`config.mk`:
```
export PLATFORM = ihp-sg13g2
export DESIGN_NAME = cnt_match_timer
export DESIGN_NICKNAME = d
export VERILOG_FILES = /design/src/rtl/cnt_match_timer_pkg.sv /design/src/rtl/cnt_adv_detect.sv /design/src/rtl/cnt_match_timer.sv
export SDC_FILE = /design/constraint.sdc
export NUM_CORES = 1
export LEC_CHECK = 0
export BUFFER_PORTS_ARGS = -buffer_cell sg13g2_buf_2
export CORE_MARGIN = 20
export CORE_UTILIZATION = 40
export CTS_CLUSTER_DIAMETER = 30
export DETAILED_ROUTE_END_ITERATION = 10
export PLACE_DENSITY = 0.66
export SETUP_SLACK_MARGIN = 0.15
export SYNTH_ARGS = -nofsm -noshare
export SYNTH_HDL_FRONTEND = slang
export SYNTH_SLANG_ARGS = --single-unit
```
`constraint.sdc`:
```
create_clock -name CLK -period 1.6 [get_ports CLK]
set_input_delay 0 -clock CLK [delete_from_list [all_inputs] [get_ports CLK]]
set_output_delay 0 -clock CLK [all_outputs]
set_load 0.02 [all_outputs]
```
`src/rtl/cnt_match_timer_pkg.sv`:
```
// Shared encodings and default widths for the counter consumer blocks.
// Keeping them here keeps the counter and its consumers width-consistent.
package cnt_match_timer_pkg;

  localparam int N_DEF = 4;
  localparam int W_DEF = 8;

  typedef enum logic [1:0] {
    ST_IDLE  = 2'd0,
    ST_ARMED = 2'd1,
    ST_DONE  = 2'd2
  } state_t;

endpackage

```
`src/rtl/cnt_adv_detect.sv`:
```
// Tracks the previous counter sample and flags advances and all-ones -> 0 wraps.
// Reusable by any consumer of a counter Q bus.
module cnt_adv_detect
  import cnt_match_timer_pkg::*;
#(
  parameter int N = N_DEF
) (
  input  logic         CLK,
  input  logic         EN,
  input  logic [N-1:0] CNT,
  output logic [N-1:0] prev,
  output logic         adv,
  output logic         wrap_evt
);

  logic prev_valid;

  always_ff @(posedge CLK or negedge EN) begin
    if (!EN) begin
      prev       <= '0;
      prev_valid <= 1'b0;
    end else begin
      prev       <= CNT;
      prev_valid <= 1'b1;
    end
  end

  // The first edge after clear only seeds prev, so no event can fire on it.
  assign adv      = prev_valid & (CNT != prev);
  assign wrap_evt = adv & (&prev) & (CNT == '0);

endmodule

```
`src/rtl/cnt_match_timer.sv`:
```
// Match/wrap timer on a counter Q bus: HIT/WRAP pulses, saturating wrap tally,
// and an arm/fire FSM for periodic or one-shot operation.
//
// state    | meaning
// ---------+-------------------------------------------------------------
// ST_IDLE  | not armed; matches ignored, waiting for ARM
// ST_ARMED | armed; a match pulses HIT, then stays (MODE=0) or fires (MODE=1)
// ST_DONE  | one-shot has fired; matches ignored until re-armed
module cnt_match_timer
  import cnt_match_timer_pkg::*;
#(
  parameter int N = N_DEF,
  parameter int W = W_DEF
) (
  input  logic         CLK,
  input  logic         EN,
  input  logic [N-1:0] CNT,
  input  logic [N-1:0] MATCH,
  input  logic         ARM,
  input  logic         MODE,
  output logic         HIT,
  output logic         WRAP,
  output logic [W-1:0] WRAPS,
  output logic         BUSY
);

  state_t       state;
  logic [N-1:0] prev;
  logic         adv;
  logic         wrap_evt;
  logic         match_evt;
  logic         arm_acc;

  cnt_adv_detect #(.N(N)) u_adv (
    .CLK      (CLK),
    .EN       (EN),
    .CNT      (CNT),
    .prev     (prev),
    .adv      (adv),
    .wrap_evt (wrap_evt)
  );

  assign match_evt = adv & (CNT == MATCH);
  // The unused code 3 does not accept ARM; it only recovers to idle.
  assign arm_acc   = ARM & ~(&state);

  always_ff @(posedge CLK or negedge EN) begin
    if (!EN) begin
      state <= ST_IDLE;
      HIT   <= 1'b0;
      BUSY  <= 1'b0;
    end else begin
      HIT <= 1'b0;
      case (state)
        ST_IDLE: begin
          if (ARM) begin
            state <= ST_ARMED;
            BUSY  <= 1'b1;
          end
        end
        ST_ARMED: begin
          // A re-arm wins over a coincident match and swallows its HIT.
          if (!ARM && match_evt) begin
            HIT <= 1'b1;
            if (MODE) begin
              state <= ST_DONE;
              BUSY  <= 1'b0;
            end
          end
        end
        ST_DONE: begin
          if (ARM) begin
            state <= ST_ARMED;
            BUSY  <= 1'b1;
          end
        end
        default: begin
          state <= ST_IDLE;
          BUSY  <= 1'b0;
        end
      endcase
    end
  end

  always_ff @(posedge CLK or negedge EN) begin
    if (!EN) begin
      WRAP  <= 1'b0;
      WRAPS <= '0;
    end else begin
      WRAP <= wrap_evt;
      if (arm_acc)
        WRAPS <= '0;
      else if (wrap_evt && (WRAPS != {W{1'b1}}))
        WRAPS <= WRAPS + 1'b1;
    end
  end

endmodule
```
After elaboration in Yosys (flattened, before gate mapping)
Index checks and enable logic that the tools add are counted.
W data, S select, Z words.
{"block": "word_totals", "register_bits": 18, "wordCells": 44}
{"block": "classes", "mux": 12, "addsub": 1, "reduce_logical": 10, "n_bitwise": 6, "n_eq_ne": 8}
{"op": "$mux W8", "count": 2}
{"op": "$add A8 B1 Y8 const B", "count": 1}
{"op": "$ne A8 B8 Y1 const B", "count": 1}
{"op": "$mux W2", "count": 3}
{"op": "$and A1 B1 Y1", "count": 5}
{"op": "$mux W1", "count": 5}
{"op": "$eq A4 B4 Y1", "count": 1}
{"op": "$logic_not A4 Y1", "count": 1}
{"op": "$ne A2 B2 Y1 const B", "count": 2}
{"op": "$ne A4 B4 Y1", "count": 1}
{"op": "$pmux W2 S2", "count": 1}
{"op": "$reduce_and A4 Y1", "count": 1}
{"op": "$reduce_and A3 Y1", "count": 1}
{"op": "$eq A2 B1 Y1 const B", "count": 1}
{"op": "$eq A2 B2 Y1 const B", "count": 1}
{"op": "$logic_and A1 B1 Y1", "count": 2}
{"op": "$logic_not A2 Y1", "count": 1}
{"op": "$ne A2 B1 Y1 const B", "count": 1}
{"op": "$pmux W1 S2", "count": 1}
{"op": "$reduce_and A2 Y1", "count": 1}
{"op": "$reduce_bool A2 Y1", "count": 1}
{"op": "$reduce_or A2 Y1", "count": 1}
{"op": "$logic_not A1 Y1", "count": 1}
{"op": "$not A1 Y1", "count": 1}

Longest topological paths before layout
Gate-level depths: netlist (run 1).
{"block": "depth", "depth_word": 7, "ltp_mapped": 6}

Cells and area by module
From an unflattened synthesis (run 1), not the netlist that was laid out.
{"block": "hier_totals", "cells_unflattened": 83, "hier_area_um2": 1533.2}
{"mod": "cnt_match_timer", "instances": 1, "cells_each": 63, "area_each_um2": 1117.7}
{"mod": "cnt_adv_detect", "instances": 1, "cells_each": 20, "area_each_um2": 415.5}

Least setup slack after synthesis (run 1)
No wires, ideal clock.
{"block": "synth_timing", "path_kind": "reg-to-reg", "start": "register WRAPS[2]", "end": "register WRAPS[1]", "setup_ps": 122, "setup_slack_ps": 633, "n_path_buf": 0, "required_ps": 1478, "period_less_slack_ps": 967, "path_stages_with_launch": 5, "t_arrival_ps": 846, "cell_sequence": "dfrbpq_1 -> nand4_1 -> or2_2 -> nand3_1 -> mux2_1"}
{"block": "synth_via", "elab_chain_cells": 3}
{"item": "start, declared", "line_no": "cnt_match_timer.sv:23", "source": "output logic [W-1:0] WRAPS,"}
{"item": "start signal, assigned", "line_no": "cnt_match_timer.sv:94", "source": "WRAPS <= WRAPS + 1'b1;"}
{"item": "$ne A8 B8 Y1", "line_no": "cnt_match_timer.sv:93", "source": "else if (wrap_evt && (WRAPS != {W{1'b1}}))"}
{"item": "$logic_and A1 B1 Y1", "line_no": "cnt_match_timer.sv:93"}
{"item": "$reduce_bool A2 Y1 (no line)"}
Every way passes these cells.
A chain may end at the register's enable or synchronous reset.

Worst setup path in the final report (run 1)
{"block": "layout_timing", "start": "input port CNT[2]", "end": "register WRAPS[4]"}
{"block": "layout_via", "elab_chain_cells": 6}
{"item": "start, declared", "line_no": "cnt_match_timer.sv:17", "source": "input logic [N-1:0] CNT,"}
{"item": "$ne A4 B4 Y1", "line_no": "cnt_adv_detect.sv:29", "source": "assign adv = prev_valid & (CNT != prev);"}
{"item": "$and A1 B1 Y1", "line_no": "cnt_adv_detect.sv:29"}
{"item": "$and A1 B1 Y1", "line_no": "cnt_adv_detect.sv:30", "source": "assign wrap_evt = adv & (&prev) & (CNT == '0);"}
{"item": "$and A1 B1 Y1 *", "line_no": "cnt_adv_detect.sv:30"}
{"item": "$logic_and A1 B1 Y1 *", "line_no": "cnt_match_timer.sv:93"}
{"item": "$reduce_bool A2 Y1 (no line) *"}
Every way passes the cells marked *; elsewhere a longest branch is shown, timed or not.

==> results.txt, run 1 <==
----------------------------------------------------
[Routing]
  Vias per cell ... 5.90
  Average wire length per cell after detail routing ... 23.1 um
  DRC violations left ... 0
  ANT nets after route ... 0
  Starting DRC count in detailed routing ... 40
  Vias post-DR ... 749
  Wire length reported by the detailed router ... 2930 um
  Initial DRT Pass Iterations ... 4

[Layout]
  Antenna Cells ... 0
  Final net count ... 138
  Post-route non-filler standard cell count ... 127
  Layout Area Growth over Synthesis ... 21.5%
  Share of layout cells above drive strength 1 ... 24.4%
  Core utilization of the finished layout ... 51.0%
  Fillcell total ... 224

[STA]
  Max-Slew Margin vs Limit ... 89.2%
  Final worst clock skew ... 0.00709 ns
  Number of setup violations in the final report ... 0
  Setup repair after global routing missed its margin ... no
  F_max ... 863 MHz
  Hold Violations, Final ... 0
  Worst-margin pin slew ... 0.271 ns
  Pins over their fanout limit ... 0
  Summed negative setup slack over all endpoints ... 0 ns
  Final period util ... 72.4%
  Max-slew violation total from the final report ... 0
  Minimum clock period ... 1.16 ns

[Synthesis]
  Fraction of the mapped netlist area in simple logic gates ... 28.1%
  Number of distinct library cell variants in the gate-level netlist after synthesis ... 28
  Syn Nets ... 103
  Number of instances in the synthesized netlist ... 91
  Seq cells post-synth ... 17
  Main combinational cell family by area after synthesis ... simple AND/OR/NAND/NOR gates
  Post-synth design cell area ... 1600 um2
  Top FF cell, synth ... dfrbpq_1
  Synthesized-area fraction occupied by xor and xnor cells ... 3.63%
  Commonest cells in the synthesized netlist ... dfrbpq_1 (17), a21oi_1 (9), nor2b_1 (7)
  Cells taking the most area after synthesis ... dfrbpq_1 (52%), a21oi_1 (5.1%), nor2b_1 (4.0%), mux2_1 (3.4%), o21ai_1 (2.8%)
  Share of the synthesized area in compound gates (AO/OA/AOI/OAI) ... 8.74%
  Cell type with the highest aggregate area in the netlist ... dfrbpq_1
  Top cell type's share of synthesized area ... 52.1%
  Most frequent cell after synthesis ... dfrbpq_1
  Multiplexer area fraction after synthesis ... 3.41%
  Syn_area_per_cell ... 17.6 um2
  Synth warn ... 1
  Sequential element share of the synthesized area ... 52.1%

[CTS]
  Clock slew at reported path FFs ... 0.05 ns
  CTS tree ... built
  Clock tree root buffer cell ... buf_2
  Number of buffers added by the clock tree synthesis step ... 5
  Worst-Skew Late Latency ... 0.19 ns
  CTS sink cnt ... 17
  Clock tree buffer depth ... 2
  Post CTS Setup Buffer Count ... 0
  Number of levels the H-tree was split into ... 2

[Critical path]
  Cell-by-cell trace of the critical path ... dlygate4sd3_1 > buf_2 > nand2b_1 > or4_1 > nor3_1 > mux2_1
  Category of the critical setup timing path ... in -> reg
  Sort of element at the end of the critical path ... flop
  Setup crit start kind ... primary input
  Worst path arrival time ... 1.23 ns
  Top fanout value on the critical path ... 6
  Delay of the slowest cell on the worst path ... 0.36 ns
  Library cell contributing the largest single delay on the critical path ... dlygate4sd3_1
  WP data required ... 1.67 ns

[Placement]
  Number of placed instances with taps included ... 114
  Routability Congestion ... 0.484
  Detailed placer's ending HPWL ... 2240 um
  IO Port Bufs ... 22

[Pwr]
  Leak pwr ... 126 nW
  Pwr/cell area ... 407 nW/um2
  Maximum VDD drop ... 1910 uV
  Post-route total power ... 0.790 mW

[Global routing]
  Number of antenna violations at the first check in global routing ... 0
  Wire length of the first global-routing pass ... 4720 um
  Total congestion overflow ... 0
  Global routing usage summed across all routing layers ... 4.23%
  Number of global-route vias before repair ... 766
  Largest net degree at the start of global routing ... 9

[Die]
  Floorplan die area ... 10700 um2
  Effective utilization at floorplan ... 42.0%
  Horizontal extent of the die ... 103 um
  Row cnt ... 16
  Die span in y ... 103 um
  Well-Tap Cells ... 0
  Core Area ... 3800 um2
  Number of primary I/O pins ... 23

[Hold path]
  Worst hold-check path type ... in -> reg

[Status]
  Result of the run ... complete, no violations

[Job]
  Max capacitance violation total ... 0

----------------------------------------------------
==> cell usage in the layout (no fill, tap or decap) <==
cell type,count
buf_2,27
dfrbpq_1,17
a21oi_1,9
nor2b_1,7
inv_1,6
o21ai_1,5
dlygate4sd3_1,5
nand2b_1,4
and2_1,4
nand3_1,4
nand4_1,4
nor2_1,4
nand3b_1,3
xor2_1,3
nand2_1,3
nor3_1,3
mux2_1,3
buf_1,3
nor4_1,2
and3_1,2
or4_1,1
inv_8,1
xnor2_1,1
and4_2,1
a21o_1,1
or2_2,1
and4_1,1
or3_2,1
tiehi,1
==> worst max-delay path: cells and delay by family <==
family | cells | cell delay [ns]
AND/OR/NAND/NOR | 3 | 0.60
buffers and inverters | 2 | 0.46
multiplexers | 1 | 0.18
==> cell type report <==
class	instances	area, um2	area share (%)
timing repair buffer	30	303	15.6
tie	1	7.26	0.374
multi-input combinational	67	702	36.2
clock buffer	5	45.4	2.34
clock inverter	3	16.3	0.841
inverter	4	34.5	1.78
sequential	17	833	42.9
==> repair_timing <==
action	CTS	global route
setup endpoints to repair	0	0
gates resized for setup	0	0
hold endpoints to repair	5	0
hold buffers	5	0
==> cells by family (layout without fill, tap and decap cells) <==
family,count (synthesis),after routing
AND/OR/NAND/NOR,45,45
flip-flops,17,17
AO/OA/AOI/OAI,15,15
buffers and inverters,6,42
XOR/XNOR,4,4
multiplexers,3,3
other,1,1
==> sequential cells by signal, summed over array words and instances (netlist names) <==
| signal | cells |
|---|---|
| WRAPS | 8 |
| u_adv.prev | 4 |
| BUSY | 1 |
| HIT | 1 |
| WRAP | 1 |
| state | 1 |
| u_adv.prev_valid | 1 |
==> per-stage QoR <==
step / setup WS [ns] / hold WS [ns] / cell area (um2)
after floorplan: 0.633 / 0.0322 / 1600
after global placement: 0.582 / 0.118 / 1800
after detailed placement: 0.559 / 0.116 / 1800
after CTS: 0.449 / 0.0282 / 1940
after global routing: 0.430 / 0.0379 / 1940
final: 0.442 / 0.0372 / 1940
==> routing by layer <==
metal   GRT usage [%]  wire length, um  vias to the layer above  share of wire (%)
Metal2           12.3             1720                      332                 59
Metal1              -                -                      403                  -
Metal5              0                0                        -                  0
Metal3           5.53             1110                       14                 38
Metal4              0              104                        0                3.5
==> final timing paths <==
check	endpoint	slack (ns)	depth (start not counted)	from
min in group asynchronous	WRAPS[0]	0.34	2	EN
hold / removal	state[1]	0.04	3	ARM
setup reg to reg	WRAPS[4]	0.55	4	u_adv.prev[2]
hold reg to reg	WRAPS[6]	0.34	2	WRAPS[6]
max in group asynchronous	u_adv.prev[0]	0.98	3	EN
setup / recovery	WRAPS[4]	0.44	6	CNT[2]
==> power by group <==
part | internal [mW] | switching [mW]
registers | 0.572 | 0.00312
clock network | 0.0675 | 0.0943
logic | 0.0284 | 0.0248
(Power assumes the default switching activity.)
==> inputs of run 2 (changes only) <==
Settings changed: PLACE_DENSITY 0.66 to 0.69.
Clock period 1.6 ns to 1.02 ns, I/O delays scaled along.
==> results.txt, run 2 (same netlist as run 1, synthesis figures left out) <==
----------------------------------------------------
[Pwr]
  Maximum VDD drop ... 7030 uV (+270%)
  Switching Power ... 0.200 mW (+64%)
  Sw frac ... 16.0% (+0.47 points)
  Combinational share of power ... 7.5% (+0.8 points)
  Pwr/cell area ... 603 nW/um2 (+48%)
  Proportion of power drawn by flip-flops and latches ... 71.9% (-0.9 points)
  Clock power frac ... 20.6% (about the same)
  Internal power summed over all cells ... 1.05 mW (+58%)
  Post-route total power ... 1.25 mW (+59%)
  Leak pwr ... 119 nW (-5.4%)

[Global routing]
  Layer carrying the most global-route usage ... Metal2
  Metal4 GRT Util ... 0% (unchanged)
  Number of global-route vias before repair ... 753 (-1.7%)
  Global-route track usage on Metal3 ... 5.70% (+0.17 points)
  Number of antenna violations at the first check in global routing ... 0 (unchanged)
  Global routing usage summed across all routing layers ... 4.05% (-0.18 points)
  Largest net degree at the start of global routing ... 9 (unchanged)
  Metal2 track demand over resource in global routing ... 11.3% (-1.1 points)
  Wire length of the first global-routing pass ... 4540 um (-4.0%)
  Total congestion overflow ... 0 (unchanged)

[Routing]
  DRC violations left ... 0 (unchanged)
  Average wire length per cell after detail routing ... 21.9 um (-5.3%)
  ANT nets after route ... 0 (unchanged)
  Metal4 WL ... 19 um (-82%)
  Vias post-DR ... 755 (+0.80%)
  Wire length on Metal2 ... 1860 um (+8.1%)
  Wire length on Metal3 ... 1080 um (-2.9%)
  Initial DRT Pass Iterations ... 4 (unchanged)
  Vias per cell ... 5.59 (-5.2%)
  Starting DRC count in detailed routing ... 26 (-35%)
  Wire length reported by the detailed router ... 2950 um (+0.72%)

[Critical path]
  Library cell contributing the largest single delay on the critical path ... or4_1
  Top fanout value on the critical path ... 5 (-1)
  Start of the worst register-to-register path ... u_adv.prev[2]
  WP depth ... 5 (-1)
  Depth of the most critical reg-to-reg path ... 5 (+1)
  WP data required ... 1.08 ns (-0.59 ns)
  Cell-by-cell trace of the critical path ... nand2b_1 > or4_1 > buf_8 > or3_2 > a21oi_2
  Number of buffers and inverters on the critical path ... 1 (-1)
  Worst path arrival time ... 1.02 ns (-0.21 ns)
  Top delay family on crit path ... simple AND/OR/NAND/NOR gates
  Sort of element at the end of the critical path ... flop
  Launching element of the worst setup path ... u_adv.prev[2]
  Category of the critical setup timing path ... reg -> reg
  Delay of the slowest cell on the worst path ... 0.23 ns (-0.13 ns)
  Setup crit start kind ... flop

[STA]
  Minimum clock period ... 0.962 ns
  Final worst clock skew ... 0.00865 ns (+0.00156 ns)
  Summed negative setup slack over all endpoints ... 0 ns (unchanged)
  Worst-margin pin slew ... 0.215 ns (-0.0560 ns)
  Setup repair after global routing missed its margin ... yes
  F_max ... 1040 MHz
  Number of setup violations in the final report ... 0 (unchanged)
  Max-Slew Margin vs Limit ... 91.4% (+2.2 points)
  Pins over their fanout limit ... 0 (unchanged)
  Hold Violations, Final ... 0 (unchanged)
  Final period util ... 94.3%
  Max-slew violation total from the final report ... 0 (unchanged)

[CTS]
  Number of buffers added by the clock tree synthesis step ... 5 (unchanged)
  Clock slew at reported path FFs ... 0.05 ns (about the same)
  Clock tree root buffer cell ... buf_2
  Clock tree buffer depth ... 2 (unchanged)
  CTS sink cnt ... 17 (unchanged)
  Worst-Skew Late Latency ... 0.19 ns (about the same)
  CTS tree ... built
  Number of levels the H-tree was split into ... 2 (unchanged)

[Layout]
  Commonest non-fill, non-tap cells in the layout ... buf_2 (29), dfrbpq_1 (9), dfrbpq_2 (8), a21oi_1 (8), buf_1 (8)
  Reg with most FFs ... WRAPS
  Fillcell total ... 218 (-2.7%)
  Layout Area Growth over Synthesis ... 30.1%
  Antenna Cells ... 0 (unchanged)
  Most frequent standard cell in the layout excluding fill and tap cells ... buf_2
  Final net count ... 146 (+5.8%)
  Flip-flop count of the largest register after layout ... 8 (unchanged)
  Share of layout cells above drive strength 1 ... 35.6% (+11 points)
  Biggest regs ... WRAPS x8, u_adv.prev x4

[Die]
  Core Area ... 3800 um2 (unchanged)
  Well-Tap Cells ... 0 (unchanged)
  Number of primary I/O pins ... 23 (unchanged)
  Horizontal extent of the die ... 103 um (unchanged)
  Effective utilization at floorplan ... 42.0% (unchanged)
  Row cnt ... 16 (unchanged)
  Floorplan die area ... 10700 um2 (unchanged)
  Die span in y ... 103 um (unchanged)

[Hold path]
  Worst hold path startpoint ... ARM
  Hold Path Cell Cnt ... 3 (unchanged)
  Worst hold-check path type ... in -> reg

[Job]
  Max capacitance violation total ... 0 (unchanged)

[Placement]
  Routability Congestion ... 0.481 (-0.62%)
  Detailed placer's ending HPWL ... 2240 um (-0.29%)
  IO Port Bufs ... 22 (unchanged)

[Status]
  Result of the run ... complete, no violations

----------------------------------------------------
==> run 2: cell types whose count changed in the layout (fill, tap and decap cells not counted), sizes merged <==
cell,change
buf,+8
==> run 2: stage by stage <==
| step | hold WS, ns | instances | area [um2] | setup slack [ns] | utilization [%] |
|---|---|---|---|---|---|
| after CTS | 0.00153 | 131 | 2000 | 0.0394 | 52.7 |
| after floorplan | 0.0322 | 91 | 1620 | 0.112 | - |
| after global placement | 0.117 | 116 | 1830 | 0.0452 | 48.2 |
| after global routing | 0.0123 | 135 | 2080 | 0.0174 | 54.7 |
| after detailed placement | 0.120 | 116 | 1830 | 0.0324 | 48.2 |
| final | 0.0247 | 135 | 2080 | 0.0582 | 54.7 |
==> run 2: worst paths after layout <==
kind                                     to  slack, ns
setup / recovery                   WRAPS[5]       0.06
hold / removal                     state[1]       0.02
setup reg to reg                   WRAPS[5]       0.06
hold reg to reg                    WRAPS[6]       0.34
max in group asynchronous  u_adv.prev_valid       0.37
min in group asynchronous          WRAPS[4]       0.37
==> run 2: timing repair <==
action / CTS / global route
setup buffers: 3 / 3
endpoints found under the hold margin: 4 / 3
pin swaps: 8 / 11
setup endpoints to repair: 8 / 11
gates resized for setup: 2 / 6
hold buffers: 4 / 1
==> run 2: power groups by stage <==
stage	Combinational [mW]	Clock, mW	Sequential [mW]
2_1_floorplan	0.0340	0	0.917
3_3_place_gp	0.0713	0	0.915
3_5_place_dp	0.0731	0	0.915
4_1_cts	0.0845	0.267	0.901
5_1_grt	0.105	0.292	0.900
6_report	0.0943	0.258	0.901
==> run 2: cell type report <==
| cell class | instances | area [um2] | share of cell area [%] |
|---|---|---|---|
| tie cells | 1 | 7.26 | 0.349 |
| repair buffers | 38 | 381 | 18.3 |
| clock buffers | 5 | 45.4 | 2.18 |
| clock inverters | 3 | 16.3 | 0.785 |
| inverters | 4 | 34.5 | 1.66 |
| flip-flops and latches | 17 | 847 | 40.8 |
| multi-input cells | 67 | 748 | 36.0 |
==> run 2: tightest hold or removal path, cell delays in order <==
cell and delay (ns):
buf_2 0.07, nor3_1 0.04, a21o_1 0.07
==> run 2: layer usage <==
metal | part of all wire [%] | vias up
Metal1 | - | 417
Metal2 | 63 | 334
Metal3 | 36 | 4
Metal4 | 0.64 | 0
Metal5 | 0 | -
==> inputs of run 3 (changes only) <==
Settings changed: RECOVER_POWER from default to 50.
==> results.txt, run 3 (same netlist as run 1, synthesis figures left out) <==
----------------------------------------------------
[CTS]
  Number of levels the H-tree was split into ... 2 (unchanged)
  Number of buffers added by the clock tree synthesis step ... 5 (unchanged)
  CTS sink cnt ... 17 (unchanged)
  Clock tree root buffer cell ... buf_2
  Clock tree buffer depth ... 2 (unchanged)
  Clock slew at reported path FFs ... 0.05 ns (about the same)
  CTS tree ... built
  Worst-Skew Late Latency ... 0.19 ns (about the same)

[STA]
  Hold Violations, Final ... 0 (unchanged)
  Summed negative setup slack over all endpoints ... 0 ns (unchanged)
  F_max ... 1040 MHz (about the same)
  Worst-margin pin slew ... 0.212 ns (-0.00281 ns)
  Final worst clock skew ... 0.00880 ns (+0.000153 ns)
  Final period util ... 94.3% (about the same)
  Setup repair after global routing missed its margin ... yes
  Number of setup violations in the final report ... 0 (unchanged)
  Tightest hold margin ... 0.0239 ns (-0.000788 ns)
  Max-slew violation total from the final report ... 0 (unchanged)
  Pins over their fanout limit ... 0 (unchanged)
  Max-Slew Margin vs Limit ... 91.6% (+0.11 points)
  Minimum clock period ... 0.962 ns (+0.000300 ns)

[Layout]
  Most frequent standard cell in the layout excluding fill and tap cells ... buf_2
  Layout Area Growth over Synthesis ... 28.8%
  Reg with most FFs ... WRAPS
  Footprint of the flip-flops and latches ... 844 um2 (-0.43%)
  Final net count ... 146 (unchanged)
  Post-route non-filler standard cell count ... 135 (unchanged)
  Biggest regs ... WRAPS x8, u_adv.prev x4
  Antenna Cells ... 0 (unchanged)
  Flip-flop count of the largest register after layout ... 8 (unchanged)
  Share of layout cells above drive strength 1 ... 27.4% (-8.1 points)
  Total area of multi-input combinational cells ... 748 um2 (unchanged)
  Commonest non-fill, non-tap cells in the layout ... buf_2 (20), buf_1 (17), dfrbpq_1 (11), a21oi_1 (8)
  Fillcell total ... 218 (unchanged)

[Die]
  Horizontal extent of the die ... 103 um (unchanged)
  Number of primary I/O pins ... 23 (unchanged)
  Floorplan die area ... 10700 um2 (unchanged)
  Effective utilization at floorplan ... 42.0% (unchanged)
  Row cnt ... 16 (unchanged)
  Core Area ... 3800 um2 (unchanged)
  Die span in y ... 103 um (unchanged)
  Well-Tap Cells ... 0 (unchanged)

[Critical path]
  Worst path arrival time ... 1.02 ns (about the same)
  Top fanout value on the critical path ... 5 (unchanged)
  Start of the worst register-to-register path ... u_adv.prev[2]
  Sort of element at the end of the critical path ... flop
  WP data required ... 1.08 ns (about the same)
  Setup crit start kind ... flop
  Category of the critical setup timing path ... reg -> reg
  Launching element of the worst setup path ... u_adv.prev[2]

[Routing]
  Starting DRC count in detailed routing ... 24 (-7.7%)
  Vias post-DR ... 753 (-0.26%)
  Initial DRT Pass Iterations ... 4 (unchanged)
  DRC violations left ... 0 (unchanged)
  ANT nets after route ... 0 (unchanged)
  Vias per cell ... 5.58 (-0.26%)
  Wire length reported by the detailed router ... 2960 um (+0.30%)
  Average wire length per cell after detail routing ... 21.9 um (+0.30%)

[Placement]
  Routability Congestion ... 0.481 (unchanged)
  Detailed placer's ending HPWL ... 2240 um (unchanged)
  IO Port Bufs ... 22 (unchanged)
  Number of placed instances with taps included ... 116 (unchanged)

[Global routing]
  Layer carrying the most global-route usage ... Metal2
  Global routing usage summed across all routing layers ... 4.05% (unchanged)
  Metal4 GRT Util ... 0% (unchanged)
  Metal2 track demand over resource in global routing ... 11.3% (unchanged)
  Number of antenna violations at the first check in global routing ... 0 (unchanged)
  Total congestion overflow ... 0 (unchanged)
  Global-route track usage on Metal3 ... 5.70% (unchanged)
  Largest net degree at the start of global routing ... 9 (unchanged)
  Wire length of the first global-routing pass ... 4540 um (unchanged)
  Number of global-route vias before repair ... 753 (unchanged)

[Job]
  Max capacitance violation total ... 0 (unchanged)

[Hold path]
  Worst hold path startpoint ... ARM
  Worst hold-check path type ... in -> reg

[Pwr]
  Pwr/cell area ... 608 nW/um2 (+0.85%)
  Leak pwr ... 119 nW (+0.27%)
  Post-route total power ... 1.25 mW (-0.12%)
  Maximum VDD drop ... 7040 uV (+0.21%)

[Status]
  Result of the run ... complete, no violations

----------------------------------------------------
[run 3: cell count changes in the layout (fill, tap and decap cells not counted)]
cell	change
buf_1	+9
dfrbpq_2	-2
dfrbpq_1	+2
buf_2	-9
[run 3: layer usage]
layer | share of wire (%) | wire length, um | vias to the layer above
Metal1 | - | - | 417
Metal2 | 63 | 1870 | 334
Metal3 | 36 | 1080 | 2
Metal4 | 0.41 | 12 | 0
Metal5 | 0 | 0 | -
[run 3: where the power goes]
| group | total [mW] | switching (mW) | internal [mW] |
|---|---|---|---|
| combinational | 0.0923 | 0.0447 | 0.0475 |
| sequential | 0.901 | 0.00340 | 0.898 |
| clock | 0.259 | 0.153 | 0.106 |
[run 3: worst paths after layout]
check	end	slack, ns	depth (start not counted)
max in group asynchronous	u_adv.prev_valid	0.32	3
min reg2reg	WRAPS[6]	0.34	2
max	WRAPS[5]	0.06	5
min	state[1]	0.02	3
min in group asynchronous	WRAPS[0]	0.41	2
max reg2reg	WRAPS[5]	0.06	5
[run 3: what timing repair did]
action | 4_1_cts | 5_1_grt
pin swaps | 8 | 11
gates resized for setup | 2 | 6
hold endpoints to repair | 4 | 3
endpoints found under the setup margin | 8 | 11
setup buffers | 3 | 3
hold buffers | 4 | 1
[run 3: cell type report]
cell class                      count  share of cell area (%)
Clock buffer                        5                    2.20
Clock inverter                      3                   0.793
Inverter                            4                    1.67
Multi-Input combinational cell     67                    36.3
Sequential cell                    17                    41.0
Tie cell                            1                   0.352
Timing Repair Buffer               38                    17.7
[run 3: metrics by stage]
stage	setup WS (ns)	utilization, %	instance area (um2)
detailed placement	0.0324	48.2	1830
floorplan	0.112	-	1620
CTS	0.0394	52.7	2000
global placement	0.0452	48.2	1830
global route	0.0172	54.2	2060
finish	0.0579	54.2	2060
[run 3: worst max-delay path, stage by stage, from the launching register on]
cell      delay (ns)
dfrbpq_1        0.19
nand2b_1        0.07
or4_1           0.23
buf_8           0.10
or3_2           0.18
a21oi_2         0.07
